The PDK used here is IHP SG13G2 with a modified .lib file: the timing, capacitance and power values were changed, while the .lef, .gds and wire RC files are unchanged. All results below are for the modified .lib, and differ from what the original PDK gives.

<file path="src/rtl/axis_fork_route_decoder.sv">
// Purpose: decodes per-packet destination mask / fork flag from the header beat, drops zero-mask packets.
// Latency: 1 cycle from input acceptance to m_axis_tvalid; 1 beat/cycle sustained.
// Backpressure: 2-entry register slice; s_axis_tready (registered) drops the cycle after the skid fills.
module axis_fork_route_decoder #(
  parameter int DATA_WIDTH = 64,
  parameter int M_COUNT    = 3,
  parameter int MASK_LSB   = 50,
  parameter int FORK_BIT   = 53,
  parameter int CNT_WIDTH  = 16
) (
  input  logic                  clk,
  input  logic                  rst,
  input  logic [DATA_WIDTH-1:0] s_axis_tdata,
  input  logic                  s_axis_tlast,
  input  logic                  s_axis_tvalid,
  output logic                  s_axis_tready,
  output logic [DATA_WIDTH-1:0] m_axis_tdata,
  output logic                  m_axis_tlast,
  output logic                  m_axis_tvalid,
  input  logic                  m_axis_tready,
  output logic [M_COUNT-1:0]    oen,
  output logic                  fork_enable,
  output logic [CNT_WIDTH-1:0]  drop_count,
  output logic                  busy
);

  typedef enum logic [1:0] {
    ST_HEAD = 2'd0,
    ST_PASS = 2'd1,
    ST_DROP = 2'd2
  } state_t;

  localparam logic [CNT_WIDTH-1:0] CNT_MAX = '1;

  state_t                state;
  logic [M_COUNT-1:0]    pkt_mask;
  logic                  pkt_fk;

  // Skid register: holds the one beat that arrives while the output is stalled.
  logic [DATA_WIDTH-1:0] skid_dat;
  logic                  skid_last;
  logic [M_COUNT-1:0]    skid_oen;
  logic                  skid_fk;
  logic                  skid_vld;

  logic [M_COUNT-1:0]    hdr_mask;
  logic                  hdr_fk;
  logic                  in_accept;
  logic                  fwd;
  logic [M_COUNT-1:0]    beat_oen;
  logic                  beat_fk;
  logic                  out_free;
  logic                  skid_vld_nxt;

  // Header decode, forward decision and sideband selection for the beat at the input.
  always_comb begin
    hdr_mask  = s_axis_tdata[MASK_LSB +: M_COUNT];
    hdr_fk    = s_axis_tdata[FORK_BIT];
    in_accept = s_axis_tvalid && s_axis_tready;
    beat_oen  = pkt_mask;
    beat_fk   = pkt_fk;
    fwd       = 1'b0;
    case (state)
      ST_HEAD: begin
        beat_oen = hdr_mask;
        beat_fk  = hdr_fk;
        fwd      = in_accept && (hdr_mask != '0);
      end
      ST_PASS: fwd = in_accept;
      default: fwd = 1'b0;
    endcase
  end

  // The output register can take a new beat when it is empty or being consumed this cycle.
  always_comb begin
    out_free     = !m_axis_tvalid || m_axis_tready;
    skid_vld_nxt = skid_vld;
    if (out_free) begin
      skid_vld_nxt = 1'b0;
    end else if (fwd) begin
      skid_vld_nxt = 1'b1;
    end
  end

  // Packet FSM: latches the header sideband and counts dropped packets (saturating).
  always_ff @(posedge clk or posedge rst) begin
    if (rst) begin
      state      <= ST_HEAD;
      pkt_mask   <= '0;
      pkt_fk     <= 1'b0;
      drop_count <= '0;
    end else if (in_accept) begin
      case (state)
        ST_HEAD: begin
          pkt_mask <= hdr_mask;
          pkt_fk   <= hdr_fk;
          if (hdr_mask == '0) begin
            if (drop_count != CNT_MAX) begin
              drop_count <= drop_count + CNT_WIDTH'(1);
            end
            state <= s_axis_tlast ? ST_HEAD : ST_DROP;
          end else begin
            state <= s_axis_tlast ? ST_HEAD : ST_PASS;
          end
        end
        ST_PASS: if (s_axis_tlast) state <= ST_HEAD;
        ST_DROP: if (s_axis_tlast) state <= ST_HEAD;
        default: state <= ST_HEAD;
      endcase
    end
  end

  // Output register: the skid beat always drains first so ordering is preserved.
  always_ff @(posedge clk or posedge rst) begin
    if (rst) begin
      m_axis_tvalid <= 1'b0;
      m_axis_tdata  <= '0;
      m_axis_tlast  <= 1'b0;
      oen           <= '0;
      fork_enable   <= 1'b0;
    end else if (out_free) begin
      if (skid_vld) begin
        m_axis_tvalid <= 1'b1;
        m_axis_tdata  <= skid_dat;
        m_axis_tlast  <= skid_last;
        oen           <= skid_oen;
        fork_enable   <= skid_fk;
      end else if (fwd) begin
        m_axis_tvalid <= 1'b1;
        m_axis_tdata  <= s_axis_tdata;
        m_axis_tlast  <= s_axis_tlast;
        oen           <= beat_oen;
        fork_enable   <= beat_fk;
      end else begin
        m_axis_tvalid <= 1'b0;
      end
    end
  end

  // Skid register: captures a forwarded beat only while the output is stalled.
  always_ff @(posedge clk or posedge rst) begin
    if (rst) begin
      skid_vld  <= 1'b0;
      skid_dat  <= '0;
      skid_last <= 1'b0;
      skid_oen  <= '0;
      skid_fk   <= 1'b0;
    end else begin
      skid_vld <= skid_vld_nxt;
      if (!out_free && fwd) begin
        skid_dat  <= s_axis_tdata;
        skid_last <= s_axis_tlast;
        skid_oen  <= beat_oen;
        skid_fk   <= beat_fk;
      end
    end
  end

  // Registered input ready: open whenever the skid will be empty next cycle.
  always_ff @(posedge clk or posedge rst) begin
    if (rst) begin
      s_axis_tready <= 1'b0;
    end else begin
      s_axis_tready <= !skid_vld_nxt;
    end
  end

  // Busy while mid-packet at the input or holding any beat internally.
  always_comb begin
    busy = (state != ST_HEAD) || m_axis_tvalid || skid_vld;
  end

endmodule

</file>
<file path="config.mk">
export PLATFORM = ihp-sg13g2
export DESIGN_NAME = axis_fork_route_decoder
export DESIGN_NICKNAME = d
export VERILOG_FILES = /design/src/rtl/axis_fork_route_decoder.sv
export SDC_FILE = /design/constraint.sdc
export NUM_CORES = 1
export LEC_CHECK = 0
export BUFFER_PORTS_ARGS = -buffer_cell sg13g2_buf_2
export CORE_AREA = 24 24 208 211
export CTS_CLUSTER_DIAMETER = 60
export CTS_CLUSTER_SIZE = 7
export DETAILED_ROUTE_END_ITERATION = 16
export DIE_AREA = 0 0 232 235
export GPL_TIMING_DRIVEN = 0
export HOLD_SLACK_MARGIN = 0.03
export LIB_FILES = /design/modified/sg13g2_stdcell_typ_1p20V_25C.lib
export PLACE_DENSITY_LB_ADDON = 0.25
export SETUP_SLACK_MARGIN = 0.15
export SYNTH_ARGS = -nofsm -noshare
export SYNTH_HDL_FRONTEND = slang
export SYNTH_SLANG_ARGS = --single-unit
</file>
<file path="constraint.sdc">
create_clock -name clk -period 6.3 [get_ports clk]
set_input_delay 1.89 -clock clk [delete_from_list [all_inputs] [get_ports clk]]
set_output_delay 1.89 -clock clk [all_outputs]
set_load 0.005 [all_outputs]
</file>
<file path="ihp-sg13g2_excerpts/config.mk">
# From ihp-sg13g2/config.mk (excerpt)
# A value set with ?= is a default, which the design's own settings replace.
export DONT_USE_CELLS += \
sg13g2_lgcp_1 \
sg13g2_sighold \
sg13g2_slgcp_1 \
sg13g2_dfrbp_2
export CORE_MARGIN ?= 17.5
export PLACE_DENSITY ?= 0.65
export MIN_ROUTING_LAYER    ?= Metal2
export MAX_ROUTING_LAYER    ?= Metal5
</file>
<file path="ihp-sg13g2_excerpts/tech.lef">
# From ihp-sg13g2/lef/sg13g2_tech.lef (excerpt)
LAYER Metal2
  TYPE ROUTING ;
  DIRECTION VERTICAL ;
  PITCH 0.48 ;
  WIDTH 0.20 ;
END Metal2
LAYER Metal3
  TYPE ROUTING ;
  DIRECTION HORIZONTAL ;
  PITCH 0.42 ;
  WIDTH 0.20 ;
END Metal3
LAYER Metal4
  TYPE ROUTING ;
  DIRECTION VERTICAL ;
  PITCH 0.48 ;
  WIDTH 0.20 ;
END Metal4
LAYER Metal5
  TYPE ROUTING ;
  DIRECTION HORIZONTAL ;
  PITCH 0.42 ;
  WIDTH 0.20 ;
END Metal5
# From ihp-sg13g2/lef/sg13g2_stdcell.lef (excerpt)
SITE CoreSite
  CLASS CORE ;
  SIZE 0.48 BY 3.78 ;
END CoreSite
</file>
<file path="ihp-sg13g2_excerpts/setRC.tcl">
# From ihp-sg13g2/setRC.tcl (excerpt)
# kohm/um and pF/um, for estimates until the routed wires are extracted.
set_layer_rc -layer Metal2 -resistance 2.53519E-03 -capacitance 1.69121E-04
set_layer_rc -layer Metal3 -resistance 1.54329E-03 -capacitance 1.82832E-04
set_layer_rc -layer Metal4 -resistance 6.31424E-04 -capacitance 1.66454E-04
set_layer_rc -layer Metal5 -resistance 6.84051E-04 -capacitance 8.57431E-05
set_wire_rc -signal -resistance 2.07259E-03 -capacitance 1.73072E-04
set_wire_rc -clock -resistance 2.48603E-03 -capacitance 1.44812E-04
</file>
<file path="ihp-sg13g2_excerpts/modified/cells.lib">
/* modified .lib (not the original values) */
/* An excerpt, not the whole library; the values are the modified ones that the flow read. It holds,
   for a selection of cell families, the type with the most total area after synthesis of run 1.
   Some cells of the worst setup path after layout of run 1 are included. Some of that path's arcs
   have their delay table, with only the index points near the path's slews and loads. Further
   tables are examples, with their first few index points only. Everything else is left out. */
/* /design/modified/sg13g2_stdcell_typ_1p20V_25C.lib (modified) */
library (sg13g2_stdcell_typ_1p20V_25C) {
  delay_model : table_lookup;
  capacitive_load_unit (1,pf);
  leakage_power_unit : "1pW";
  time_unit : "1ns";
  voltage_unit : "1V";
  nom_voltage : 1.2;
  power_lut_template (POWER_7x7ds1) {
    variable_1 : input_transition_time;
    variable_2 : total_output_net_capacitance;
  }
  lu_table_template (TIMING_DELAY_7x7ds1) {
    variable_1 : input_net_transition;
    variable_2 : total_output_net_capacitance;
  }
  power_lut_template (passive_POWER_7x1ds1) {
    variable_1 : input_transition_time;
  }
  cell (sg13g2_a21oi_1) {
    area : 9.072;
    cell_leakage_power : 120.201;
    pin (Y) {
      direction : "output";
      function : "!((A1*A2)+B1)";
      max_capacitance : 0.3;
      timing () {
        related_pin : "A1";
        timing_sense : negative_unate;
        timing_type : combinational;
        cell_rise (TIMING_DELAY_7x7ds1) {
          index_1 ("0.0186, 0.0966, 0.174");
          index_2 ("0.001, 0.0234");
          values ( \
            "0.041281, 0.157259", \
            "0.0639301, 0.185823", \
            "0.0763282, 0.209838" \
          );
        }
      }
    }
    pin (A1) {
      direction : "input";
      capacitance : 0.00355643;
    }
    pin (A2) {
      direction : "input";
      capacitance : 0.0035984;
    }
    pin (B1) {
      direction : "input";
      capacitance : 0.00339638;
    }
  }
  cell (sg13g2_and4_1) {
    area : 14.5152;
    cell_leakage_power : 194.444;
    pin (X) {
      direction : "output";
      function : "(A*B*C*D)";
      max_capacitance : 0.3;
      timing () {
        related_pin : "A";
        timing_sense : positive_unate;
        timing_type : combinational;
        cell_rise (TIMING_DELAY_7x7ds1) {
          index_1 ("0.0186, 0.0966, 0.174");
          index_2 ("0.001, 0.0234, 0.039");
          values ( \
            "0.0819238, 0.141588, 0.174397", \
            "0.103579, 0.163737, 0.196488", \
            "0.121266, 0.182084, 0.215053" \
          );
        }
      }
    }
    pin (A) {
      direction : "input";
      capacitance : 0.00260675;
    }
    pin (B) {
      direction : "input";
      capacitance : 0.00274537;
    }
    pin (C) {
      direction : "input";
      capacitance : 0.00274031;
    }
    pin (D) {
      direction : "input";
      capacitance : 0.00274907;
    }
  }
  cell (sg13g2_buf_1) {
    area : 7.2576;
    pin (X) {
      direction : "output";
      function : "A";
      max_capacitance : 0.3;
      timing () {
        related_pin : "A";
        timing_sense : positive_unate;
        timing_type : combinational;
        cell_rise (TIMING_DELAY_7x7ds1) {
          index_1 ("0.0186, 0.0966, 0.174, 0.3294");
          index_2 ("0.001, 0.0234, 0.039, 0.0648, 0.108, 0.18");
          values ( \
            "0.0586471, 0.136072, 0.187491, 0.272366, 0.414143, 0.650437", \
            "0.0979097, 0.176089, 0.227592, 0.312334, 0.454328, 0.690508", \
            "0.12247, 0.201519, 0.252925, 0.337809, 0.479613, 0.71615", \
            "0.156831, 0.239191, 0.290499, 0.375, 0.516638, 0.752946" \
          );
        }
      }
    }
    pin (A) {
      direction : "input";
      capacitance : 0.00255763;
    }
  }
  cell (sg13g2_buf_2) {
    area : 9.072;
    pin (X) {
      direction : "output";
      function : "A";
      max_capacitance : 0.6;
      timing () {
        related_pin : "A";
        timing_sense : positive_unate;
        timing_type : combinational;
        cell_rise (TIMING_DELAY_7x7ds1) {
          index_1 ("0.0186, 0.0966");
          index_2 ("0.001, 0.0468");
          values ( \
            "0.0661606, 0.148918", \
            "0.11034, 0.194373" \
          );
        }
      }
    }
    pin (A) {
      direction : "input";
      capacitance : 0.00295976;
    }
  }
  cell (sg13g2_buf_8) {
    area : 23.5872;
    cell_leakage_power : 706.544;
    pin (X) {
      direction : "output";
      function : "A";
      max_capacitance : 2.4;
      internal_power () {
        related_pin : "A";
        rise_power (POWER_7x7ds1) {
          index_1 ("0.0186, 0.0966, 0.174");
          index_2 ("0.001, 0.1872");
          values ( \
            "0.0457634, 0.0509974", \
            "0.044862, 0.0484836", \
            "0.0454253, 0.0477256" \
          );
        }
      }
    }
    pin (A) {
      direction : "input";
      capacitance : 0.00967933;
    }
  }
  cell (sg13g2_dfrbpq_1) {
    area : 48.9888;
    cell_leakage_power : 898.508;
    pin (Q) {
      direction : "output";
      function : "IQ";
      max_capacitance : 0.3;
      timing () {
        related_pin : "CLK";
        timing_sense : non_unate;
        timing_type : rising_edge;
        cell_rise (TIMING_DELAY_7x7ds1) {
          index_1 ("0.0186, 0.0966, 0.174");
          index_2 ("0.001, 0.0234");
          values ( \
            "0.189138, 0.268083", \
            "0.234598, 0.314239", \
            "0.265658, 0.345152" \
          );
        }
      }
    }
    pin (CLK) {
      direction : "input";
      capacitance : 0.00274198;
      internal_power () {
        rise_power (passive_POWER_7x1ds1) {
          index_1 ("0.0186, 0.0966, 0.174");
          values ( \
            "0.00839557, 0.00810198, 0.00812204" \
          );
        }
      }
    }
    pin (D) {
      direction : "input";
      capacitance : 0.00140542;
    }
    pin (RESET_B) {
      direction : "input";
      capacitance : 0.00503579;
    }
    ff (IQ,IQN) {
      clear : "RESET_B'";
      clocked_on : "CLK";
      next_state : "D";
    }
  }
  cell (sg13g2_inv_1) {
    area : 5.4432;
    cell_leakage_power : 80.0141;
    pin (Y) {
      direction : "output";
      function : "!(A)";
      max_capacitance : 0.3;
      timing () {
        related_pin : "A";
        timing_sense : negative_unate;
        timing_type : combinational;
        cell_rise (TIMING_DELAY_7x7ds1) {
          index_1 ("0.0186, 0.0966");
          index_2 ("0.001, 0.0234, 0.039");
          values ( \
            "0.0141896, 0.0585789, 0.0884145", \
            "0.027485, 0.0878915, 0.118916" \
          );
        }
      }
    }
    pin (A) {
      direction : "input";
      capacitance : 0.00410045;
    }
  }
  cell (sg13g2_mux2_1) {
    area : 18.144;
    cell_leakage_power : 231.559;
    pin (X) {
      direction : "output";
      function : "(!S*A0)+(S*A1)";
      max_capacitance : 0.3;
      timing () {
        related_pin : "A0";
        timing_sense : positive_unate;
        timing_type : combinational;
        cell_rise (TIMING_DELAY_7x7ds1) {
          index_1 ("0.0186, 0.0966");
          index_2 ("0.001, 0.0234, 0.039");
          values ( \
            "0.0606548, 0.114873, 0.148953", \
            "0.08792, 0.142394, 0.176548" \
          );
        }
      }
      internal_power () {
        related_pin : "S";
        rise_power (POWER_7x7ds1) {
          index_1 ("0.0186, 0.0966");
          index_2 ("0.001, 0.0234");
          values ( \
            "0.00825986, 0.00860621", \
            "0.00817674, 0.00850552" \
          );
        }
      }
    }
    pin (A0) {
      direction : "input";
      capacitance : 0.00283616;
    }
    pin (A1) {
      direction : "input";
      capacitance : 0.0029423;
    }
    pin (S) {
      direction : "input";
      capacitance : 0.00515132;
    }
  }
  cell (sg13g2_nand4_1) {
    area : 10.8864;
    cell_leakage_power : 140.105;
    pin (Y) {
      direction : "output";
      function : "!(A*B*C*D)";
      max_capacitance : 0.3;
      timing () {
        related_pin : "A";
        timing_sense : negative_unate;
        timing_type : combinational;
        cell_rise (TIMING_DELAY_7x7ds1) {
          index_1 ("0.0186, 0.0966, 0.174");
          index_2 ("0.001, 0.0234");
          values ( \
            "0.0201683, 0.0671568", \
            "0.0388687, 0.0991585", \
            "0.048153, 0.124678" \
          );
        }
      }
    }
    pin (A) {
      direction : "input";
      capacitance : 0.00404815;
    }
    pin (B) {
      direction : "input";
      capacitance : 0.00424458;
    }
    pin (C) {
      direction : "input";
      capacitance : 0.00427099;
    }
    pin (D) {
      direction : "input";
      capacitance : 0.00422907;
    }
  }
  cell (sg13g2_nor3_1) {
    area : 9.072;
    cell_leakage_power : 165.446;
    pin (Y) {
      direction : "output";
      function : "!(A+B+C)";
      max_capacitance : 0.3;
      timing () {
        related_pin : "A";
        timing_sense : negative_unate;
        timing_type : combinational;
        cell_rise (TIMING_DELAY_7x7ds1) {
          index_1 ("0.0186, 0.0966");
          index_2 ("0.001, 0.0234, 0.039");
          values ( \
            "0.0575749, 0.206702, 0.309107", \
            "0.076755, 0.227238, 0.329964" \
          );
        }
      }
    }
    pin (A) {
      direction : "input";
      capacitance : 0.00352285;
    }
    pin (B) {
      direction : "input";
      capacitance : 0.00353604;
    }
    pin (C) {
      direction : "input";
      capacitance : 0.00339155;
    }
  }
  cell (sg13g2_o21ai_1) {
    area : 9.072;
    cell_leakage_power : 230.485;
    pin (Y) {
      direction : "output";
      function : "!((A1+A2)*B1)";
      max_capacitance : 0.3;
      timing () {
        related_pin : "A1";
        timing_sense : negative_unate;
        timing_type : combinational;
        cell_rise (TIMING_DELAY_7x7ds1) {
          index_1 ("0.0186, 0.0966");
          index_2 ("0.001, 0.0234, 0.039");
          values ( \
            "0.0494627, 0.165484, 0.244928", \
            "0.0705577, 0.189464, 0.269117" \
          );
        }
      }
    }
    pin (A1) {
      direction : "input";
      capacitance : 0.00333783;
    }
    pin (A2) {
      direction : "input";
      capacitance : 0.00330719;
    }
    pin (B1) {
      direction : "input";
      capacitance : 0.00317753;
    }
  }
  cell (sg13g2_or2_1) {
    area : 9.072;
    cell_leakage_power : 153.959;
    pin (X) {
      direction : "output";
      function : "(A+B)";
      max_capacitance : 0.3;
    }
    pin (A) {
      direction : "input";
      capacitance : 0.00340687;
    }
    pin (B) {
      direction : "input";
      capacitance : 0.00317003;
    }
  }
  cell (sg13g2_or4_2) {
    area : 16.3296;
    pin (X) {
      direction : "output";
      function : "(A+B+C+D)";
      max_capacitance : 0.6;
      timing () {
        related_pin : "C";
        timing_sense : positive_unate;
        timing_type : combinational;
        cell_rise (TIMING_DELAY_7x7ds1) {
          index_1 ("0.174, 0.3294");
          index_2 ("0.001, 0.0468");
          values ( \
            "0.097619, 0.148562", \
            "0.126856, 0.181291" \
          );
        }
      }
    }
    pin (A) {
      direction : "input";
      capacitance : 0.00354373;
    }
    pin (B) {
      direction : "input";
      capacitance : 0.00344328;
    }
    pin (C) {
      direction : "input";
      capacitance : 0.00339963;
    }
    pin (D) {
      direction : "input";
      capacitance : 0.00328172;
    }
  }
  cell (sg13g2_xor2_1) {
    area : 14.5152;
    cell_leakage_power : 245.807;
    pin (X) {
      direction : "output";
      function : "(A^B)";
      max_capacitance : 0.3;
      timing () {
        related_pin : "A";
        timing_sense : non_unate;
        timing_type : combinational;
        cell_rise (TIMING_DELAY_7x7ds1) {
          index_1 ("0.0186, 0.0966");
          index_2 ("0.001, 0.0234, 0.039");
          values ( \
            "0.0487427, 0.158254, 0.233257", \
            "0.0724919, 0.185727, 0.260974" \
          );
        }
      }
    }
    pin (A) {
      direction : "input";
      capacitance : 0.00735395;
    }
    pin (B) {
      direction : "input";
      capacitance : 0.00657358;
    }
  }
}
</file>
The following results are with the modified .lib, not the original.
Use of the excerpt's cells after synthesis of run 1
Cells by type
  dfrbpq_1: number 163, area of all instances 7985.2 um2
  mux2_1: number 215, area of all instances 3901.0 um2
  buf_8: number 13, area of all instances 306.6 um2
  nand4_1: number 8, area of all instances 87.1 um2
  nor3_1: number 9, area of all instances 81.6 um2
  buf_1: number 9, area of all instances 65.3 um2
  xor2_1: number 4, area of all instances 58.1 um2
  a21oi_1: number 5, area of all instances 45.4 um2
  and4_1: number 3, area of all instances 43.5 um2
  inv_1: number 5, area of all instances 27.2 um2
  o21ai_1: number 3, area of all instances 27.2 um2
  buf_2: number 2, area of all instances 18.1 um2
  or2_1: number 2, area of all instances 18.1 um2
  or4_2: number 1, area of all instances 16.3 um2
  other types (19): number 57, area of all instances 713.1 um2
  total: number 499, area of all instances 13393.9 um2

Slew, load and delay along the final worst setup path of run 1
Extracted parasitics: loads include the wires, and delays are computed at the effective capacitance, not at the whole load.
Launch
  path kind: register to output
  clock arrival at the launching flip-flop: 0.4703 ns
Arcs
  dfrbpq_1: timing arc CLK->Q, edges rise->rise, wire delay to the input 0.0000 ns, input transition 0.0292 ns, fanout 1, load capacitance 0.0035 pF, cell delay 0.2041 ns
  buf_2: timing arc A->X, edges rise->rise, wire delay to the input 0.0000 ns, input transition 0.0315 ns, fanout 2, load capacitance 0.0117 pF, cell delay 0.0929 ns
  buf_1: timing arc A->X, edges rise->rise, wire delay to the input 0.0000 ns, input transition 0.0413 ns, fanout 8, load capacitance 0.0589 pF, cell delay 0.2640 ns
  buf_1: timing arc A->X, edges rise->rise, wire delay to the input 0.0011 ns, input transition 0.2880 ns, fanout 3, load capacitance 0.0253 pF, cell delay 0.2352 ns
  buf_1: timing arc A->X, edges rise->rise, wire delay to the input 0.0001 ns, input transition 0.1306 ns, fanout 8, load capacitance 0.0661 pF, cell delay 0.3266 ns
  or4_2: timing arc C->X, edges rise->rise, wire delay to the input 0.0005 ns, input transition 0.3219 ns, fanout 1, load capacitance 0.0052 pF, cell delay 0.1304 ns
  buf_2: timing arc A->X, edges rise->rise, wire delay to the input 0.0001 ns, input transition 0.0251 ns, fanout 1, load capacitance 0.0117 pF, cell delay 0.0892 ns
End of the path
  arrival time: 1.8147 ns
  required time: 4.4100 ns
  setup slack: 2.5953 ns

The following results are with the modified .lib, not the original.
==> results of run 1 <==
-- cells in the mapped netlist, types with 3 or more instances --
cell	instances	area share [%]
nand4_1	8	0.65
nand3_1	7	0.47
a21oi_1	5	0.34
xor2_1	4	0.43
buf_1	9	0.49
and4_1	3	0.33
xnor2_1	3	0.33
nor3_1	9	0.61
nand2b_1	3	0.20
mux2_1	215	29
mux2_2	5	0.75
dfrbpq_1	163	60
buf_4	8	0.87
o21ai_1	3	0.20
nand2_1	6	0.33
inv_1	5	0.20
nor4_1	5	0.41
nor2_1	5	0.27
buf_8	13	2.3
-- final timing paths --
kind	end	cells after the start	slack, ns
max in group asynchronous	m_axis_tdata[3]	6	3.45
worst max register to register	m_axis_tdata[3]	9	4.21
worst max-delay path	busy	6	2.60
worst min register to register	m_axis_tdata[52]	1	0.34
worst min-delay path	m_axis_tdata[52]	1	0.34
min in group asynchronous	state[0]	3	1.95
-- worst register-to-register path: cells and delay by family, from the launching register on --
kind            cells  stage delay (ns)
buf+inv             7             1.41
flops               1             0.20
mux                 1             0.19
compound gates      1             0.14
-- registers in the layout, indices dropped and copies added, names as in the netlist, 2 cells and up --
register	flops
drop_count	16
state	2
pkt_mask	3
m_axis_tdata	64
oen	3
skid_oen	3
skid_dat	64
-- where the power goes --
| part | internal, mW | switching [mW] |
|---|---|---|
| Clock | 0.950 | 0.357 |
| Combinational | 0.466 | 0.254 |
| Sequential | 1.49 | 0.145 |
| Total | 2.90 | 0.756 |
-- kinds of logic (layout without fill, tap and decap cells) --
family,Yosys count,count (layout)
compound gates,10,10
simple gates,61,61
mux,220,220
buf+inv,38,300
xor+xnor,7,7
flops,163,163
-- cell type report --
class | instances | area, µm²
buffer | 33 | 551.6
clock buffer | 52 | 1531
fill | 1812 | 16620
inverter | 5 | 27.22
multi-input combinational | 298 | 4830
sequential | 163 | 7985
timing repair buffer | 210 | 1807
-- routing by layer --
metal   vias to the layer above  global-route usage [%]
Metal5                        -                       0
Metal4                        0                       0
Metal2                     2272                   16.83
Metal1                     2465                       -
Metal3                       25                   10.65
==> impl_metrics.yaml, run 1 <==
run_status:
  status: "complete, but fails checks"
  violations: "max-fanout violations"
detailed_routing:
  wl_per_cell_um: 35.99
  metal2Wirelength_um: 14990
  ant_nets: 0
  vias: 4762
  wl_metal3_um: 12260
  drt_wl_total_um: 27390
  routed.top_layer: "Metal4"
  routed-wl-metal4_um: 139
  drtIter0Drc: 178
  drc: 0
  first_pass_iters: 4
  drt-vias-per-instance: 6.258
die:
  die_w_um: 232
  dieHeight_um: 235
  io_pins: 157
  rows: 48
  initial_utilization_pct: 40.15
  nWellTaps: 0
  die_area_um2: 54520
  core_area_um2: 33360
clock_network:
  clock_sinks: 163
  cts_buffers: 49
  clkLatencyLatePin_ns: 0.48
  cts_tree: "built"
  cts_setup_buffers: 0
  cts_root_buf: "buf_8"
  htreeDepth: 5
  cts_hold_buf: 0
  cts-resized-gates: 0
  clockBufferDepth: 3
  clkTransAtPathRegs_ns: 0.03
worst_hold_path:
  hold_class: "flop to flop"
  hp-start: "m_axis_tdata[52]"
placement:
  port_buffers: 156
  dp_hpwl_um: 21150
  pre_cts_slack_ns: 2.516
  placed_cells: 709
  gp_congestion: 0.5557
  dpl-instance-area_um2: 15200
pwr:
  cellPowerDensity_nw_per_um2: 218.9
  peakVddDrop_mv: 2.849
  total_leakage_power_nw: 1944
  finalPower_mw: 3.663
layout:
  final_nets: 829
  area_growth_pct: 24.93
  mostFrequentLayoutCells: "mux2_1 (215), dfrbpq_1 (163), buf_2 (161)"
  layout_commonest_cell: "mux2_1"
  stdcell_count: 761
  final_core_util_pct: 50.16
  drive_above_1_share_pct: 31.93
  antenna_cells: 0
  design_area_um2: 16730
logic_synthesis:
  netlist_area_um2: 13390
  synth_mux_area_share_pct: 29.87
  synth_compound_area_share_pct: 0.7315
  yosysWarnings: 1
  synthDistinctLibCells: 33
  synthXorXnorAreaFrac_pct: 0.7586
  yosys.area_share.simple_pct: 4.701
  synthCells: 499
  avgSynthCellArea_um2: 26.84
  synth_nets: 568
  ys_seq_elements: 163
  synth_comb_area_leader: "multiplexers"
  seq_area_frac_synth_pct: 59.62
  ys.flop_type: "dfrbpq_1"
global_route:
  grt.total_usage_pct: 6.699
  grt_max_degree: 17
  grt_pass1_vias: 5349
  grt_pass1_wl_um: 41020
  antenna_found_initial: 0
  overflow: 0
worst_setup_path:
  critPathArrivalTime_ns: 1.81
  path_buf_inv: 5
  setup.worst_path.end_class: "output pin"
  start_kind: "flop"
  crit_required_ns: 4.41
  cp_top_family: "buffers and inverters"
  critPathMostFrequentCell: "buf_1"
  r2r_start: "skid_vld"
  critPathLaunch: "skid_vld"
  slowest_stage: "buf_1"
  cp_max_fo: 8
  crit_path_max_incr_delay_ns: 0.33
  crit_type: "flop to output pin"
  crit_chain: "buf_2 > buf_1 > buf_1 > buf_1 > or4_2 > buf_2"
sta:
  setup_tns_ns: 0
  hold_viol: 0
  fin_crit_ns: 3.705
  post-route-worst-setup-slack_ns: 2.595
  finalSetupViolations: 0
  finalCritPeriodShare_pct: 58.80
  slew_headroom_pct: 85.05
  drv_fanout: 1
  grt_setup_unrepaired: "false"
  finClkSkew_ns: 0.01484
  whs_ns: 0.3371
  tightest_slew_ns: 0.3750
  drv_slew: 0
  fmaxAchievable_mhz: 269.9
run:
  drv_cap: 0
(Power assumes the default switching activity.)
==> run 2: changes to the inputs <==
- ABC_AREA: unset -> 1
- CORE_AREA: 24 24 208 211 -> 24 24 207 210
- DIE_AREA: 0 0 232 235 -> 0 0 231 234
- clock period: 6.3 -> 3.2 ns (I/O delays scaled with it)
The following results are with the modified .lib, not the original.
==> run 2 against run 1 <==
  * The run still ends with max-fanout violations unresolved
  * Sequential share of layout area increased by 0.20 points
  * Core utilization up 0.050 points
  * Design area decreased by 0.42%
  * First-iteration DRC count is 61% higher
  * Synthesized area fell by 1.4%
  * Critical endpoint unchanged
  * Clock skew shrank 0.0081 ns
==> impl_metrics.yaml, run 2 <==
run_status:
  status: "complete, but fails checks"
  violations: "max-fanout violations"
detailed_routing:
  drt_wl_total_um: 29590
  drtIter0Drc: 287
  vias: 5785
  drt-vias-per-instance: 5.739
  ant_nets: 0
  wl_per_cell_um: 29.35
  first_pass_iters: 5
  drc: 0
clock_network:
  cts-resized-gates: 0
  cts_buffers: 49
  clock_sinks: 163
  cts_setup_buffers: 0
  cts_tree: "built"
  clkLatencyLatePin_ns: 0.47
  cts_hold_buf: 0
  cts_root_buf: "buf_8"
  clkTransAtPathRegs_ns: 0.03
  htreeDepth: 5
  clockBufferDepth: 3
logic_synthesis:
  synth_most_common_cell: "nand2_1"
  yosysTopAreaCellShare_pct: 60.47
  ys.flop_type: "dfrbpq_1"
  synth_compound_area_share_pct: 10.95
  synthCells: 730
  avgSynthCellArea_um2: 18.09
  netlist_area_um2: 13210
  synthTopCellsByArea: "dfrbpq_1 (60%), o21ai_1 (11%), mux2_1 (9.5%)"
  yosys.area_share.simple_pct: 11.78
  synth_top_cell_by_area: "dfrbpq_1"
  synthXorXnorAreaFrac_pct: 1.099
  synth_common_cells: "nand2_1 (165), dfrbpq_1 (163), o21ai_1 (156), inv_1 (84), mux2_1 (69)"
  synth_comb_area_leader: "simple AND/OR/NAND/NOR gates"
  seq_area_frac_synth_pct: 60.47
  synth_mux_area_share_pct: 9.481
  yosysWarnings: 1
  synthDistinctLibCells: 23
  ys_seq_elements: 163
  synth_nets: 799
worst_setup_path:
  critPathMostFrequentCell: "buf_1"
  critPathArrivalTime_ns: 1.46
  start_kind: "flop"
  crit_path_max_incr_delay_ns: 0.25
  cp_max_fo: 8
  setup.worst_path.end_class: "output pin"
  slowest_stage: "dfrbpq_1"
  crit_required_ns: 2.24
  crit_chain: "nor2_1 > buf_1 > buf_1 > nand3b_1 > buf_2"
  crit_type: "flop to output pin"
placement:
  dp_hpwl_um: 23030
  port_buffers: 156
  gp_congestion: 0.5337
  pre_cts_slack_ns: 0.4691
  dpl-instance-area_um2: 15130
layout:
  layout_commonest_cell: "buf_2"
  top_regs: "m_axis_tdata: 64 flops, skid_dat: 64 flops, drop_count: 16 flops"
  fill_cells: 1889
  drive_above_1_share_pct: 22.32
  mostFrequentLayoutCells: "buf_2 (166), nand2_1 (165), dfrbpq_1 (163)"
  area_growth_pct: 26.17
  final_nets: 1076
  seqCellArea_um2: 7985
  design_area_um2: 16660
  antenna_cells: 0
  multiInputGateArea_um2: 4398
global_route:
  grt_pass1_vias: 6283
  grt.total_usage_pct: 7.304
  overflow: 0
  grt_pass1_wl_um: 44880
  grt_max_degree: 17
  antenna_found_initial: 0
sta:
  hold_viol: 0
  post-route-worst-setup-slack_ns: 0.7806
  fmaxAchievable_mhz: 413.3
  grt_setup_unrepaired: "false"
  finalSetupViolations: 0
  setup_tns_ns: 0
  finalCritPeriodShare_pct: 75.61
  slew_headroom_pct: 87.06
  fin_crit_ns: 2.419
  drv_slew: 0
  finClkSkew_ns: 0.006761
  tightest_slew_ns: 0.3246
  drv_fanout: 1
pwr:
  peakVddDrop_mv: 6.195
  total_leakage_power_nw: 1918
  cellPowerDensity_nw_per_um2: 433.0
die:
  rows: 48
  nWellTaps: 0
  core_area_um2: 33180
  initial_utilization_pct: 39.80
  die_w_um: 231
  dieHeight_um: 234
  die_area_um2: 54050
  io_pins: 157
worst_hold_path:
  hold_class: "flop to flop"
run:
  drv_cap: 0
run 2: cell types whose count changed in the layout (fill, tap and decap cells not counted), sizes merged, moves of 3 or more:
cell	previous run	this run
buf	295	322
nand2	6	167
and4	3	0
xnor2	3	10
nand4	8	3
o21ai	3	156
mux2	220	69
nor2	6	9
inv	5	84
a21oi	5	2
nor3	10	7
nor4	7	0
xor2	4	0
run 2: logic make-up (layout without fill, tap and decap cells):
kind of cell    Yosys count  count (layout)
mux                      69              69
buf+inv                 128             406
xor+xnor                 10              10
flops                   163             163
compound gates          159             159
simple gates            201             201
run 2: worst paths after layout:
kind,startpoint,to,slack [ns],cells past startpoint
max,state[1],busy,0.78,5
min,skid_dat[63],skid_dat[63],0.32,2
max reg2reg,drop_count[0],drop_count[0],1.30,12
min reg2reg,skid_dat[63],skid_dat[63],0.32,2
max in group asynchronous,rst,drop_count[15],1.36,6
min in group asynchronous,rst,skid_dat[5],1.15,4
run 2: per-layer routing:
| layer | track usage [%] | wire [µm] |
|---|---|---|
| Metal2 | 17.70 | 15490 |
| Metal3 | 12.12 | 13720 |
| Metal4 | 0 | 370 |
| Metal5 | 0 | 0 |
run 2: metrics by stage:
step	cells	util, %	hold slack [ns]	total power [mW]
after detailed placement	956	45.60	0.3071	4.694
after floorplan	730	-	0.2943	3.946
after global placement	886	44.07	0.3036	4.603
after CTS	1008	50.21	0.3189	7.293
final	1008	50.21	0.3183	7.214
after global routing	1008	50.21	0.3315	7.568
run 2: final cells by class:
class | instances | share of cell area, %
plain buffers | 44 | 2.189
clock buffers | 52 | 9.191
inverters | 84 | 2.755
multi-input cells | 439 | 26.40
flip-flops and latches | 163 | 47.93
repair buffers | 226 | 11.54
run 2: power breakdown:
part	total [mW]	switching [mW]	internal, mW
sequential	3.29	0.319	2.97
combinational	1.35	0.624	0.723
clock	2.57	0.706	1.87
run 2: worst max-delay path, delay by kind of cell (launching register included):
family	cells	cell delay, ns
flops	1	0.25
simple gates	2	0.24
buf+inv	3	0.51
==> run 3: changes to the inputs <==
- clock period: 3.2 -> 2.2 ns (I/O delays scaled with it)
The following results are with the modified .lib, not the original.
==> run 3 against run 2 <==
  * The flow still finishes with violations (max-fanout violations)
  * Count of clock-buffer cells in the layout unchanged
  * Hold slack about the same
  * Global-route usage about the same
  * Via count is 0.24% higher
  * Cell count did not move
  * Core utilization grew 0.10 points
  * Setup slack worse by 0.51 ns
  * Die area stayed put
  * Largest cell class unchanged
  * Largest power group unchanged
  * Highest routed layer unchanged
==> impl_metrics.yaml, run 3 (same netlist as run 2, synthesis figures left out) <==
run_status:
  status: "complete, but fails checks"
  violations: "max-fanout violations"
layout:
  antenna_cells: 0
  design_area_um2: 16700
  fill_cells: 1886
  mostFrequentLayoutCells: "buf_2 (169), nand2_1 (165), dfrbpq_1 (162)"
  area_growth_pct: 26.44
  top_regs: "m_axis_tdata: 64 flops, skid_dat: 64 flops, drop_count: 16 flops"
  layout_commonest_cell: "buf_2"
  drive_above_1_share_pct: 23.02
  final_nets: 1076
  multiInputGateArea_um2: 4402
  seqCellArea_um2: 7987
detailed_routing:
  drt-vias-per-instance: 5.753
  metal2Wirelength_um: 15330
  wl_metal3_um: 13710
  drtIter0Drc: 295
  routed-wl-metal4_um: 526
  wl_per_cell_um: 29.33
  first_pass_iters: 4
  drc: 0
  drt_wl_total_um: 29560
  vias: 5799
  ant_nets: 0
die:
  core_area_um2: 33180
  initial_utilization_pct: 39.80
  nWellTaps: 0
  rows: 48
  die_area_um2: 54050
  io_pins: 157
  dieHeight_um: 234
  die_w_um: 231
sta:
  slew_headroom_pct: 86.95
  tightest_slew_ns: 0.3272
  finClkSkew_ns: 0.007298
  finalSetupViolations: 0
  drv_slew: 0
  grt_setup_unrepaired: "false"
  post-route-worst-setup-slack_ns: 0.2700
  finalCritPeriodShare_pct: 87.73
  fin_crit_ns: 1.930
  hold_viol: 0
  fmaxAchievable_mhz: 518.1
  drv_fanout: 1
run:
  drv_cap: 0
placement:
  pre_cts_slack_ns: -0.2309
  gp_congestion: 0.5337
  port_buffers: 156
  dp_hpwl_um: 23030
  dpl-instance-area_um2: 15130
global_route:
  antenna_found_initial: 0
  grt_pass1_wl_um: 44860
  grt.total_usage_pct: 7.302
  grt_pass1_vias: 6282
  overflow: 0
  grt_max_degree: 17
pwr:
  total_leakage_power_nw: 1916
  cellPowerDensity_nw_per_um2: 629.1
  peakVddDrop_mv: 9.018
clock_network:
  clkTransAtPathRegs_ns: 0.03
  clockBufferDepth: 3
  cts_setup_buffers: 0
  cts_tree: "built"
  clock_sinks: 163
  htreeDepth: 5
  cts_root_buf: "buf_8"
  clkLatencyLatePin_ns: 0.47
  cts_buffers: 49
worst_setup_path:
  cp_max_fo: 5
  crit_required_ns: 1.54
  critPathMostFrequentCell: "buf_2"
  path_buf_inv: 4
  cp_top_family: "buffers and inverters"
  crit_path_max_incr_delay_ns: 0.20
  crit_type: "flop to output pin"
  start_kind: "flop"
  critPathArrivalTime_ns: 1.27
  setup.worst_path.end_class: "output pin"
  crit_chain: "buf_2 > buf_8 > buf_1 > nand3b_1 > buf_2"
  slowest_stage: "dfrbpq_1"
worst_hold_path:
  hold_class: "flop to flop"
[run 3: worst paths after layout]
path                          startpoint              to  slack [ns]  depth (start not counted)
setup / recovery                skid_vld            busy        0.27                          5
hold / removal              skid_dat[63]    skid_dat[63]        0.32                          2
setup reg to reg           drop_count[0]   drop_count[0]        0.40                         12
hold reg to reg             skid_dat[63]    skid_dat[63]        0.32                          2
max in group asynchronous            rst  drop_count[15]        0.66                          6
min in group asynchronous            rst     skid_dat[5]        0.85                          4
[run 3: report_power, final]
part	total, mW	internal [mW]	switching [mW]
registers	4.79	4.32	0.465
logic	1.97	1.06	0.906
clock network	3.74	2.72	1.03
[run 3: worst register-to-register path: cells and delay by family (launching register included)]
kind | cells | stage delay, ns
xor+xnor | 1 | 0.09
flops | 1 | 0.30
buf+inv | 3 | 0.35
simple gates | 8 | 0.90
[run 3: final cells by class]
class / count / area share, %
timing repair buffer: 226 / 11.57
clock buffer: 52 / 9.172
buffer: 44 / 2.304
multi-input combinational: 439 / 26.36
inverter: 84 / 2.749
sequential: 163 / 47.84
[run 3: stage by stage]
stage / hold WS, ns / util, % / instances / setup TNS, ns / power, mW
after detailed placement: 0.3071 / 45.60 / 956 / -14.15 / 6.827
after global routing: 0.3247 / 50.32 / 1008 / 0 / 11.02
after global placement: 0.3036 / 44.07 / 886 / -40.33 / 6.696
after CTS: 0.3189 / 50.30 / 1008 / 0 / 10.62
final: 0.3182 / 50.32 / 1008 / 0 / 10.50
after floorplan: 0.2943 / - / 730 / 0 / 5.739
[run 3: layer usage]
| layer | GRT usage (%) | up-vias | share of wire, % |
|---|---|---|---|
| Metal4 | 0 | 0 | 1.8 |
| Metal1 | - | 3061 | - |
| Metal5 | 0 | - | 0 |
| Metal3 | 12.12 | 59 | 46 |
| Metal2 | 17.69 | 2679 | 52 |
[run 3: timing repair]
item | 4_1_cts | 5_1_grt
resized for setup | 6 | 3
endpoints found under the setup margin | 1 | 2
hold buffers | 0 | 0
